**src/rtl/dmem_align_unit.sv**
```systemverilog
// Load/store alignment unit between the LSU and the D-cache: issues word-aligned
// cache transactions with lane masks, splits word-crossing accesses, and extends load data.
module dmem_align_unit #(
  parameter bit ALLOW_MISALIGNED = 1'b1,
  parameter int XLEN             = 32
) (
  input  logic            clk,
  input  logic            reset_n,
  output logic            req_ready,
  input  logic            req_valid,
  input  logic [XLEN-1:0] req_addr,
  input  logic            req_wen,
  input  logic [1:0]      req_size,
  input  logic            req_signed,
  input  logic [XLEN-1:0] req_wdata,
  input  logic [1:0]      req_pte,
  output logic            resp_valid,
  output logic            resp_error,
  output logic            resp_errty,
  output logic [XLEN-1:0] resp_rdata,
  input  logic            creq_ready,
  output logic            creq_valid,
  output logic [XLEN-1:0] creq_addr,
  output logic            creq_wen,
  output logic [XLEN-1:0] creq_wdata,
  output logic [3:0]      creq_wmask,
  output logic [1:0]      creq_pte,
  input  logic            cresp_valid,
  input  logic            cresp_error,
  input  logic            cresp_errty,
  input  logic [XLEN-1:0] cresp_rdata
);

  localparam logic [1:0] SIZE_B = 2'd0;
  localparam logic [1:0] SIZE_H = 2'd1;
  localparam logic [1:0] SIZE_D = 2'd3;
  localparam logic FE_PAGE_FAULT   = 1'b0;
  localparam logic FE_ACCESS_FAULT = 1'b1;

  typedef enum logic [2:0] {
    ST_IDLE  = 3'd0,
    ST_REQ0  = 3'd1,
    ST_WAIT0 = 3'd2,
    ST_REQ1  = 3'd3,
    ST_WAIT1 = 3'd4,
    ST_RESP  = 3'd5
  } state_t;

  state_t          state_r;
  logic [XLEN-1:0] addr_r;
  logic [XLEN-1:0] wdata_r;
  logic [XLEN-1:0] lo_r;
  logic [1:0]      size_r;
  logic            signed_r;
  logic            wen_r;

  logic [1:0]      src_off_s;
  logic [1:0]      src_size_s;
  logic [XLEN-1:0] src_wdata_s;
  logic [7:0]      mask8_s;
  logic [63:0]     lanes_s;
  logic            cross_s;
  logic            misalign_fault_s;

  function automatic logic [3:0] size_byte_mask(input logic [1:0] size);
    case (size)
      SIZE_B:  return 4'b0001;
      SIZE_H:  return 4'b0011;
      default: return 4'b1111;
    endcase
  endfunction

  function automatic logic naturally_aligned(input logic [1:0] size, input logic [1:0] off);
    case (size)
      SIZE_B:  return 1'b1;
      SIZE_H:  return (off[0] == 1'b0);
      default: return (off == 2'b00);
    endcase
  endfunction

  function automatic logic [31:0] extend_load(input logic [31:0] lo, input logic [31:0] hi,
                                              input logic [1:0] off, input logic [1:0] size,
                                              input logic sgn);
    logic [63:0] shifted;
    shifted = {hi, lo} >> {off, 3'b000};
    case (size)
      SIZE_B:  return {{24{sgn & shifted[7]}}, shifted[7:0]};
      SIZE_H:  return {{16{sgn & shifted[15]}}, shifted[15:0]};
      default: return shifted[31:0];
    endcase
  endfunction

  // Lane geometry: taken from the live request while idle, from the latched copy afterwards.
  always_comb begin
    src_off_s   = addr_r[1:0];
    src_size_s  = size_r;
    src_wdata_s = wdata_r;
    if (state_r == ST_IDLE) begin
      src_off_s   = req_addr[1:0];
      src_size_s  = req_size;
      src_wdata_s = req_wdata;
    end else begin
      src_off_s   = addr_r[1:0];
      src_size_s  = size_r;
      src_wdata_s = wdata_r;
    end
    mask8_s          = {4'b0000, size_byte_mask(src_size_s)} << src_off_s;
    lanes_s          = {32'd0, src_wdata_s} << {src_off_s, 3'b000};
    cross_s          = (mask8_s[7:4] != 4'b0000);
    misalign_fault_s = (ALLOW_MISALIGNED == 1'b0) && !naturally_aligned(src_size_s, src_off_s);
  end

  // Control FSM with all outputs registered.
  always_ff @(posedge clk or negedge reset_n) begin
    if (!reset_n) begin
      state_r    <= ST_IDLE;
      req_ready  <= 1'b1;
      resp_valid <= 1'b0;
      resp_error <= 1'b0;
      resp_errty <= 1'b0;
      resp_rdata <= 32'd0;
      creq_valid <= 1'b0;
      creq_addr  <= 32'd0;
      creq_wen   <= 1'b0;
      creq_wdata <= 32'd0;
      creq_wmask <= 4'b0000;
      creq_pte   <= 2'b00;
      addr_r     <= 32'd0;
      wdata_r    <= 32'd0;
      lo_r       <= 32'd0;
      size_r     <= 2'b00;
      signed_r   <= 1'b0;
      wen_r      <= 1'b0;
    end else begin
      case (state_r)
        ST_IDLE: begin
          if (req_valid && req_ready) begin
            addr_r    <= req_addr;
            wdata_r   <= req_wdata;
            size_r    <= req_size;
            signed_r  <= req_signed;
            wen_r     <= req_wen;
            req_ready <= 1'b0;
            if ((req_size == SIZE_D) || misalign_fault_s) begin
              state_r    <= ST_RESP;
              resp_valid <= 1'b1;
              resp_error <= 1'b1;
              resp_errty <= FE_ACCESS_FAULT;
              resp_rdata <= 32'd0;
            end else begin
              state_r    <= ST_REQ0;
              creq_valid <= 1'b1;
              creq_addr  <= {req_addr[31:2], 2'b00};
              creq_wen   <= req_wen;
              creq_wdata <= lanes_s[31:0];
              creq_wmask <= mask8_s[3:0];
              creq_pte   <= req_pte;
            end
          end
        end
        ST_REQ0: begin
          if (creq_ready) begin
            creq_valid <= 1'b0;
            state_r    <= ST_WAIT0;
          end
        end
        ST_WAIT0: begin
          if (cresp_valid) begin
            lo_r <= cresp_rdata;
            if (cresp_error) begin
              state_r    <= ST_RESP;
              resp_valid <= 1'b1;
              resp_error <= 1'b1;
              resp_errty <= cresp_errty;
              resp_rdata <= 32'd0;
            end else if (cross_s) begin
              state_r    <= ST_REQ1;
              creq_valid <= 1'b1;
              creq_addr  <= creq_addr + 32'd4;
              creq_wdata <= lanes_s[63:32];
              creq_wmask <= mask8_s[7:4];
            end else begin
              state_r    <= ST_RESP;
              resp_valid <= 1'b1;
              resp_error <= 1'b0;
              resp_errty <= FE_PAGE_FAULT;
              resp_rdata <= wen_r ? 32'd0
                                  : extend_load(cresp_rdata, 32'd0, addr_r[1:0], size_r, signed_r);
            end
          end
        end
        ST_REQ1: begin
          if (creq_ready) begin
            creq_valid <= 1'b0;
            state_r    <= ST_WAIT1;
          end
        end
        ST_WAIT1: begin
          // A faulting second half still leaves the first store half committed.
          if (cresp_valid) begin
            state_r    <= ST_RESP;
            resp_valid <= 1'b1;
            resp_error <= cresp_error;
            resp_errty <= cresp_error ? cresp_errty : FE_PAGE_FAULT;
            resp_rdata <= (wen_r || cresp_error) ? 32'd0
                          : extend_load(lo_r, cresp_rdata, addr_r[1:0], size_r, signed_r);
          end
        end
        ST_RESP: begin
          resp_valid <= 1'b0;
          req_ready  <= 1'b1;
          state_r    <= ST_IDLE;
        end
        default: begin
          state_r    <= ST_IDLE;
          req_ready  <= 1'b1;
          resp_valid <= 1'b0;
          creq_valid <= 1'b0;
        end
      endcase
    end
  end

endmodule
```
**config.mk**
```make
export PLATFORM = asap7
export DESIGN_NAME = dmem_align_unit
export DESIGN_NICKNAME = d
export VERILOG_FILES = /design/src/rtl/dmem_align_unit.sv
export SDC_FILE = /design/constraint.sdc
export NUM_CORES = 1
export LEC_CHECK = 0
export BUFFER_PORTS_ARGS = -buffer_cell BUFx2_ASAP7_75t_R
export CAP_MARGIN = 20
export CORE_MARGIN = 1.5
export CORE_UTILIZATION = 28
export CORNER = BC
export CTS_BUF_LIST = BUFx4_ASAP7_75t_R
export DETAILED_ROUTE_END_ITERATION = 16
export SLEW_MARGIN = 10
export SYNTH_ARGS = -nofsm -noshare
export SYNTH_HDL_FRONTEND = slang
export SYNTH_SLANG_ARGS = --single-unit
export TNS_END_PERCENT = 5
```
**constraint.sdc**
```tcl
# times in ps, capacitances in fF
create_clock -name clk -period 290 [get_ports clk]
set_clock_uncertainty 5 [all_clocks]
set_input_delay 58 -clock clk [delete_from_list [all_inputs] [get_ports clk]]
set_output_delay 58 -clock clk [all_outputs]
set_load 1 [all_outputs]
```
==> run metrics, run 1 <==
fin area=219.1 um^2; crit-path leading delay family=compound AO/OA/AOI/OAI gates; Buf/Inv on CP=2; Syn Inst Count=between 1000 and 1500; Slowest-stage cell, CP=DFFASRHQNx1; Worst Hold Class=in2reg; WL/cell=2.540 um; PortBufs=about 210; Synth Warn #=1; Internal Power=around 4.3 mW; Sw Ratio=between 40% and 50%; Post-DRT Antenna Nets=0; share of layout cells above drive strength 1=between 30% and 40%; Root Driver=BUFx4; H-tree levels=4; Arr. time, crit path=332 ps; distinct cell type count after synthesis=40; Core ar.=approximately 660 um^2; Least-Margin Pin Slew=120.2 ps; Skew-Pair Late Insertion Delay=about 64 ps; critical path launch point type=flop; IO Pins=around 220; largest net degree at the start of global routing=52; clock share of power=around 7%; static leakage=112.4 nW; n_diodes=0; Achievable Freq=roughly 3600 MHz; fill cell count=around 3300; critical path type=reg2reg; Clock Path Buffers=2; dpl cell area=213.1 um^2; Clock transition at path regs=24 ps; row cnt=95; final hold vios=0; Final Wtd Congestion=0.5766; run status=complete, no violations; max-slew violations=0; Total Wirelength=~5300 um; Residual DRC=0; RSZ-0062 raised after global routing=false; global-route wire length before repair=around 8000 um; Worst Setup End Kind=flop; TritonRoute pass-1 iters=4; fin crit period=around 280 ps; Setup Viol. Count Final=0; gr ovfl total=0; register area share after synthesis=around 36%; DR vias/cell=approximately 7.2; Max Cap Violations=0; initial DRC count=between 400 and 500; Worst EP required=around 340 ps; critical-path cell list=INVx2, BUFx6f, AO21x1, AO32x1, AO21x1, AO222x2, OA21x2; ys async rst share=100.0%; synthesized area per cell=between 0.1 and 0.15 um^2; Setup Total Neg Slack=0 ps; layout net count=1964; period utilization=a little over nine tenths; clk sink count=roughly 180; Slew HR=62.45%; Top FF cell, synth=DFFASRHQNx1; Max stage delay on crit path=roughly 71 ps; die extent in y=between 20 and 30 um; simple-gate area share of the yosys netlist=21.27%; CP max FO=51; compound-gate portion of the synthesized area=33.24%; Chip Width=between 20 and 30 um; Multi-input gate area=a little over 100 um^2; sequential power share=27.2%; most used cell along the critical path=AO21x1; number of global-route vias before repair=13440; CTS tree=done; die area=829.8 um^2; worst vdd ir=~0.0076 V; combinational power share=between 60 and 70%; Synth-to-Final Area Change=17.50%; routed via count=~15000; FF/Latch Area=~68 um^2; GRT Util Overall=between 7 and 8%; post-synthesis xor/xnor area fraction=0.08600%; Mapped Area=186.5 um^2; M4 wire len=488 um; Net Sw Power=around 3.1 mW; CTS buffer count=17; dpl hpwl=4106 um; Pwr Density=about 34000 nW/um^2; synthesized flop and latch total=approximately 180; WL M2=approximately 2200 um; adder-cell share of the synthesized area=0%; largest family of logic cells by synthesized area=compound AO/OA/AOI/OAI gates; Initial Util=roughly 28%; WL M3=around 2400 um
## worst paths after layout
path	slack (ps)	startpoint	depth (start not counted)	endpoint
worst min-delay path	7	cresp_rdata[8]	2	lo_r[8]
worst max register to register	10	addr_r[0]	7	resp_rdata[22]
worst max-delay path	10	addr_r[0]	7	resp_rdata[22]
min in group asynchronous	7	reset_n	2	creq_wdata[31]
worst min register to register	37	creq_addr[25]	1	creq_addr[25]
max in group asynchronous	198	reset_n	3	lo_r[26]
## metrics by stage
stage               setup slack (ps)  hold WS (ps)  power (mW)  std cells  util, %
floorplan                      41.00         27.21       5.971       1654        -
global route                   2.124       0.07961       7.637       2105    33.17
finish                         9.891         6.958       7.351       2105    33.17
CTS                            17.63        0.2419       7.358       2103    33.14
detailed placement             16.65         36.95       6.827       2034    32.25
global placement               22.73         35.36       6.785       2034    32.25
## logic make-up after synthesis
kind of cell	Yosys count
simple gates	443
flops	179
compound gates	561
buf+inv	289
xor+xnor	1
other cells	2
## final cells by class
type | instances | share of cell area [%]
Tie cell | 181 | 3.613
Clock inverter | 13 | 0.5788
Clock buffer | 18 | 0.8383
Sequential cell | 179 | 30.96
Tap cell | 238 | 3.167
Multi-Input combinational cell | 1005 | 46.48
Timing Repair Buffer | 306 | 11.04
Inverter | 165 | 3.313
## Yosys cell counts, drive strengths merged (3+ instances only)
library cell	n	area (um^2)
AND2	160	14.00
AND3	28	2.464
AND4	8	0.8165
AND5	3	0.3499
AO21	238	20.83
AO211	5	1.166
AO22	17	2.231
AO221	35	5.103
AO222	10	1.750
AO31	12	2.799
AO32	17	1.983
AOI21	11	1.283
AOI22	7	1.021
BUF	124	9.477
DFFASRHQN	179	67.86
INV	165	7.246
NAND2	75	6.561
NOR2	70	6.124
OA21	123	12.55
OA211	51	5.949
OA31	9	1.968
OAI21	17	1.983
OAI22	6	0.8748
OR2	26	2.274
OR3	48	4.199
OR4	17	1.735
OR5	6	0.6998
## placed cells by master, fill, tap and decap left out, types with 51 or more instances in the layout
cell type,Yosys,routed
NOR2x1,70,70
AND2x2,160,160
OA21x2,123,123
TIEHIx1,1,179
OA211x2,51,51
INVx1,163,162
AO21x1,237,235
DFFASRHQNx1,179,179
BUFx2,102,253
NAND2x1,75,75
## power groups by stage
stage / clock network, mW / logic [mW] / registers [mW]
after global routing: 0.568 / 5.04 / 2.03
final: 0.527 / 4.82 / 2.00
after global placement: 0 / 4.76 / 2.03
after detailed placement: 0 / 4.80 / 2.03
after CTS: 0.540 / 4.82 / 2.00
after floorplan: 0 / 4.00 / 1.98
## worst reg2reg max path, stage by stage, from the launching register on
cell and delay (ps):
DFFASRHQNx1 71, INVx2 24, BUFx6f 27, AO21x1 58
AO32x1 24, AO21x1 17, AO222x2 30, OA21x2 17
## registers in the layout, indices dropped and copies added, names as in the netlist, 2 cells and up
| name | count |
|---|---|
| lo_r | 32 |
| wdata_r | 32 |
| creq_addr | 30 |
| creq_wdata | 32 |
| creq_pte | 2 |
| size_r | 2 |
| creq_wmask | 4 |
| addr_r | 2 |
| state_r | 3 |
| resp_rdata | 32 |
## metal layers
layer / vias to the layer above / track usage (%) / share of wire [%]
M1: 5684 / - / -
M2: 8463 / 18.76 / 42
M3: 927 / 13.79 / 44
M4: 166 / 2.542 / 9.1
M5: 0 / 2.440 / 4.4
M6: 0 / 0 / 0
M7: - / 0 / 0
## repair_timing
item | 4_1_cts | 5_1_grt
hold endpoints to repair | 54 | 2
hold buffers | 38 | 2
resized for setup | 0 | 1
setup buffers | 0 | 0
setup endpoints to repair | 0 | 1
Power figures use the tool's default switching activity.
==> inputs of run 2 (changes only) <==
CORE_ASPECT_RATIO = 0.5   (was default)
==> run 2 against run 1 <==
The run now ends with setup timing unresolved. Combinational power hardly changed. First-iteration DRC count is 2.9% higher. Routed wire length is 1.1% lower. Setup slack worse by 10 ps. Global-route usage is 0.26 points lower. Largest cell class unchanged. Highest routed layer unchanged.
==> run metrics, run 2 (synthesis results as in run 1) <==
Arr. time, crit path=333 ps (was 332 ps); final hold vios=0 (unchanged); Max stage delay on crit path=67 ps (was 71 ps); dpl cell area=211.4 um^2 (was 213.1 um^2); Slowest-stage cell, CP=DFFASRHQNx1 (unchanged); WL/cell=2.604 um (was 2.540 um); most used cells in the layout excluding fill and tap cells=BUFx2, AO21x1, DFFASRHQNx1, TIEHIx1, INVx1 (unchanged); gr ovfl total=0 (unchanged); critical path type=reg2reg (unchanged); Chip Width=39.50 um (was 28.81 um); static leakage=112.6 nW (was 112.4 nW); Root Driver=BUFx4 (unchanged); Pwr Density=34120 nW/um^2 (was 33550 nW/um^2); routed via count=15530 (was 15240); clock share of power=7.3% (was 7.2%); Slew HR=58.14% (was 62.45%); global-route wire length before repair=7872 um (was 7919 um); hold_ws=3.683 ps (was 6.958 ps); TritonRoute pass-1 iters=5 (was 4); Inst Count DP=1969 (was 2034); most used cell along the critical path=BUFx6f (was AO21x1); sequential power share=27.1% (was 27.2%); Buf/Inv on CP=2 (unchanged); critical path launch point type=flop (unchanged); r2r setup slk=-0.5 ps (was 10 ps); n_diodes=0 (unchanged); commonest non-fill, non-tap cell in the layout=BUFx2 (unchanged); period utilization=100.2% (was 96.59%); Total Wirelength=5287 um (was 5346 um); Worst EP required=332 ps (was 342 ps); largest net degree at the start of global routing=49 (was 52); fin crit period=290.5 ps (was 280.1 ps); PortBufs=214 (unchanged); H-tree levels=4 (unchanged); Multi-input gate area=101.8 um^2 (was 101.9 um^2); Achievable Freq=3443 MHz (was 3570 MHz); final setup margin=-0.4529 ps (was 9.891 ps); FF/Latch Area=67.86 um^2 (unchanged); Worst Setup End Kind=flop (unchanged); Pwr Total=7.395 mW (was 7.351 mW); fill cell count=3234 (was 3256); fin area=216.7 um^2 (was 219.1 um^2); DR vias/cell=7.652 (was 7.240); dpl hpwl=3940 um (was 4106 um); Least-Margin Pin Slew=133.9 ps (was 120.2 ps); Setup Viol. Count Final=1 (was 0); initial DRC count=469 (was 456); die area=839.3 um^2 (was 829.8 um^2); CTS buffer count=17 (unchanged); max-slew violations=0 (unchanged); Post-DRT Antenna Nets=0 (unchanged); Internal Power=4.307 mW (was 4.270 mW); Final Wtd Congestion=0.5777 (was 0.5766); Synth-to-Final Area Change=16.21% (was 17.50%); Core ar.=659.4 um^2 (was 660.7 um^2); die extent in y=21.25 um (was 28.81 um); Clock Path Buffers=2 (unchanged); number of global-route vias before repair=13530 (was 13440); Skew-Pair Late Insertion Delay=62 ps (was 64 ps); RR Startpoint=state_r[2] (was addr_r[0]); worst vdd ir=0.01028 V (was 0.007641 V); Post-Place Setup Slack=20.44 ps (was 16.65 ps); R2R depth=8 (was 7); Clock transition at path regs=23 ps (was 24 ps); Worst Hold Class=in2async (was in2reg); Core Util, Final=32.87% (was 33.17%); Residual DRC=0 (unchanged); GRT Util Overall=7.359% (was 7.624%); Max Cap Violations=0 (unchanged); clk sink count=179 (unchanged); critical-path cell list=BUFx6f, XNOR2x2, NOR2x1, OA21x2, OR4x1, BUFx6f, NAND2x1, OA31x2 (was INVx2, BUFx6f, AO21x1, AO32x1, AO21x1, AO222x2, OA21x2); IO Pins=217 (unchanged); share of layout cells above drive strength 1=39.63% (was 39.85%); Setup Total Neg Slack=-0.4529 ps (was 0 ps); Net Sw Power=3.088 mW (was 3.081 mW); Sw Ratio=41.76% (was 41.91%); CP max FO=45 (was 51); Final Instance Count excl. Fillers=2030 (was 2105); Initial Util=28.28% (was 28.23%); RSZ-0062 raised after global routing=false (unchanged); CTS tree=done (unchanged); reg-to-reg endpoint=resp_rdata[24] (was resp_rdata[22]); combinational power share=65.5% (was 65.6%); row cnt=67 (was 95); run status=complete, but fails checks (was complete, no violations); layout net count=1959 (was 1964); failing checks=setup timing; crit-path leading delay family=flip-flops (was compound AO/OA/AOI/OAI gates)
[run 2: changes by cell type in the layout (fill, tap and decap cells not counted), sizes merged]
cell	change
CKINVDC	-1
BUF	-4
[run 2: power groups by stage]
stage	clock (mW)	sequential [mW]	combinational, mW
2_1_floorplan	0	1.98	4.00
3_3_place_gp	0	2.03	4.78
3_5_place_dp	0	2.04	4.80
4_1_cts	0.550	2.01	4.81
5_1_grt	0.574	2.04	5.06
6_report	0.542	2.01	4.85
[run 2: area by class of cell]
class	count	area share, %
Multi-Input combinational cell	1005	46.99
Sequential cell	179	31.31
Timing Repair Buffer	301	11.07
Tie cell	181	3.653
Inverter	165	3.350
Tap cell	168	2.260
Clock buffer	19	0.8948
Clock inverter	12	0.4642
[run 2: worst register-to-register path, stage by stage (launching register included)]
cell         delay (ps)
DFFASRHQNx1          67
BUFx6f               26
XNOR2x2              23
NOR2x1               10
OA21x2               21
OR4x1                29
BUFx6f               18
NAND2x1              55
OA31x2               24
[run 2: how the worst max path moves through the flow]
stage | depth (start not counted) | startpoint | end | slack, ps
after CTS | 7 | state_r[2] | creq_addr[18] | 15
after detailed placement | 7 | state_r[2] | creq_addr[18] | 20
after floorplan | 8 | creq_addr[2] | creq_addr[31] | 41
final | 8 | state_r[2] | resp_rdata[24] | -0.5
after global placement | 8 | cresp_error | creq_addr[18] | 24
after global routing | 8 | state_r[2] | resp_rdata[24] | 2
[run 2: timing repair]
item	4_1_cts	5_1_grt
endpoints found under the setup margin	0	6
setup buffers	0	2
endpoints found under the hold margin	5	24
hold buffers	5	23
resized for setup	0	1
[run 2: layer usage]
metal / up-vias / track usage, % / wire length, um
M7: - / 0 / 0
M6: 0 / 0 / 0
M5: 0 / 2.158 / 225
M4: 224 / 2.038 / 403
M3: 923 / 14.88 / 2618
M2: 8713 / 16.75 / 2039
M1: 5674 / - / -
==> inputs of run 3 (changes only) <==
SETUP_SLACK_MARGIN = 15.0   (was default)
==> run 3 against run 2 <==
The run now ends clean. First-iteration DRC count grew 7.2%. Routed wire length is essentially flat. Final cell count grew 0.20%. Die area is the same. Largest power group unchanged.
==> run metrics, run 3 (synthesis results as in run 1) <==
Worst Hold Class=in2async (unchanged); fill cell count=3237 (was 3234); RR Startpoint=state_r[0] (was state_r[2]); combinational power share=65.7% (was 65.5%); critical-path cell list=BUFx6f, NAND3x2, BUFx6f, BUFx3, OA211x2, AO21x1, OR2x2, OA211x2, AO21x1 (was BUFx6f, XNOR2x2, NOR2x1, OA21x2, OR4x1, BUFx6f, NAND2x1, OA31x2); Pwr Density=34110 nW/um^2 (was 34120 nW/um^2); CTS buffer count=17 (unchanged); Residual DRC=0 (unchanged); Clock Path Buffers=2 (unchanged); number of global-route vias before repair=13530 (unchanged); Buf/Inv on CP=3 (was 2); layout net count=1963 (was 1959); Final Wtd Congestion=0.5777 (unchanged); Arr. time, crit path=328 ps (was 333 ps); final hold vios=0 (unchanged); H-tree levels=4 (unchanged); Post-DRT Antenna Nets=0 (unchanged); Worst Setup End Kind=flop (unchanged); r2r setup slk=13 ps (was -0.5 ps); Least-Margin Pin Slew=135.8 ps (was 133.9 ps); Sw Ratio=41.73% (was 41.76%); critical path launch point type=flop (unchanged); Pwr Total=7.409 mW (was 7.395 mW); Post-Place Setup Slack=20.44 ps (unchanged); die area=839.3 um^2 (unchanged); Achievable Freq=3606 MHz (was 3443 MHz); RSZ-0062 raised after global routing=true (was false); Initial Util=28.28% (unchanged); Chip Width=39.50 um (unchanged); Inst Count DP=1969 (unchanged); WL/cell=2.597 um (was 2.604 um); clk sink count=179 (unchanged); die extent in y=21.25 um (unchanged); Slew HR=57.57% (was 58.14%); PortBufs=214 (unchanged); run status=complete, no violations (was complete, but fails checks); Setup Total Neg Slack=0 ps (was -0.4529 ps); reg-to-reg endpoint=creq_wdata[25] (was resp_rdata[24]); share of layout cells above drive strength 1=39.92% (was 39.63%); R2R depth=9 (was 8); Setup Viol. Count Final=0 (was 1); initial DRC count=503 (was 469); gr ovfl total=0 (unchanged); final setup margin=12.68 ps (was -0.4529 ps); GRT Util Overall=7.359% (unchanged); period utilization=95.63% (was 100.2%); fin crit period=277.3 ps (was 290.5 ps); most used cells in the layout excluding fill and tap cells=BUFx2, AO21x1, DFFASRHQNx1, TIEHIx1, INVx1 (unchanged); Net Sw Power=3.092 mW (was 3.088 mW); IO Pins=217 (unchanged); Root Driver=BUFx4 (unchanged); Skew-Pair Late Insertion Delay=62 ps (about the same); commonest non-fill, non-tap cell in the layout=BUFx2 (unchanged); routed via count=15430 (was 15530); Total Wirelength=5282 um (was 5287 um); crit-path leading delay family=compound AO/OA/AOI/OAI gates (was flip-flops); Internal Power=4.318 mW (was 4.307 mW); DR vias/cell=7.585 (was 7.652); Max stage delay on crit path=45 ps (was 67 ps); Final Instance Count excl. Fillers=2034 (was 2030); static leakage=113.1 nW (was 112.6 nW); Worst EP required=340 ps (was 332 ps); Synth-to-Final Area Change=16.46% (was 16.21%); worst vdd ir=0.01028 V (about the same); global-route wire length before repair=7872 um (unchanged); dpl hpwl=3940 um (unchanged); CTS tree=done (unchanged); Max Cap Violations=0 (unchanged); clock share of power=7.3% (about the same); largest net degree at the start of global routing=49 (unchanged); max-slew violations=0 (unchanged); critical path type=reg2reg (unchanged); TritonRoute pass-1 iters=4 (was 5); Slowest-stage cell, CP=DFFASRHQNx1 (unchanged); row cnt=67 (unchanged); Core ar.=659.4 um^2 (unchanged); n_diodes=0 (unchanged); Clock transition at path regs=25 ps (was 23 ps); sequential power share=26.9% (was 27.1%); CP max FO=32 (was 45)
-- run 3: worst max-delay path by stage --
stage	startpoint	to	slack, ps	depth (start not counted)
after floorplan	creq_addr[2]	creq_addr[31]	41	8
after global placement	cresp_error	creq_addr[18]	24	8
after detailed placement	state_r[2]	creq_addr[18]	20	7
after CTS	state_r[2]	creq_addr[18]	15	7
after global routing	state_r[0]	creq_wdata[25]	11	9
final	state_r[0]	creq_wdata[25]	13	9
-- run 3: per-layer routing --
layer | up-vias | GRT usage [%] | wire, um
M5 | 0 | 2.158 | 226
M3 | 916 | 14.88 | 2613
M1 | 5682 | - | -
M4 | 221 | 2.038 | 408
M7 | - | 0 | 0
M6 | 0 | 0 | 0
M2 | 8608 | 16.75 | 2034
-- run 3: cell type report --
type / instances / area, um^2 / share of cell area, %
Clock inverter: 12 / 1.006 / 0.4632
Inverter: 165 / 7.275 / 3.350
Multi-Input combinational cell: 1005 / 101.9 / 46.90
Tie cell: 181 / 7.917 / 3.645
Clock buffer: 19 / 1.939 / 0.8928
Timing Repair Buffer: 305 / 24.44 / 11.25
Tap cell: 168 / 4.899 / 2.255
Sequential cell: 179 / 67.86 / 31.24
-- run 3: power groups by stage --
stage	registers (mW)	logic, mW	clock network (mW)
after floorplan	1.98	4.00	0
after global placement	2.03	4.78	0
after detailed placement	2.04	4.80	0
after CTS	2.01	4.81	0.550
after global routing	2.03	5.09	0.574
final	2.00	4.87	0.541
-- run 3: through the flow --
step,utilization [%],area [um^2],hold slack [ps]
2_1_floorplan,-,194.3,27.21
3_3_place_gp,32.07,211.4,35.32
6_report,32.94,217.2,3.704
4_1_cts,32.57,214.7,0.06862
5_1_grt,32.94,217.2,0.1853
3_5_place_dp,32.07,211.4,35.58
-- run 3: timing repair --
action	CTS	global route
resized for setup	0	4
hold buffers	5	23
endpoints found under the setup margin	0	75
endpoints found under the hold margin	5	24
setup buffers	0	6
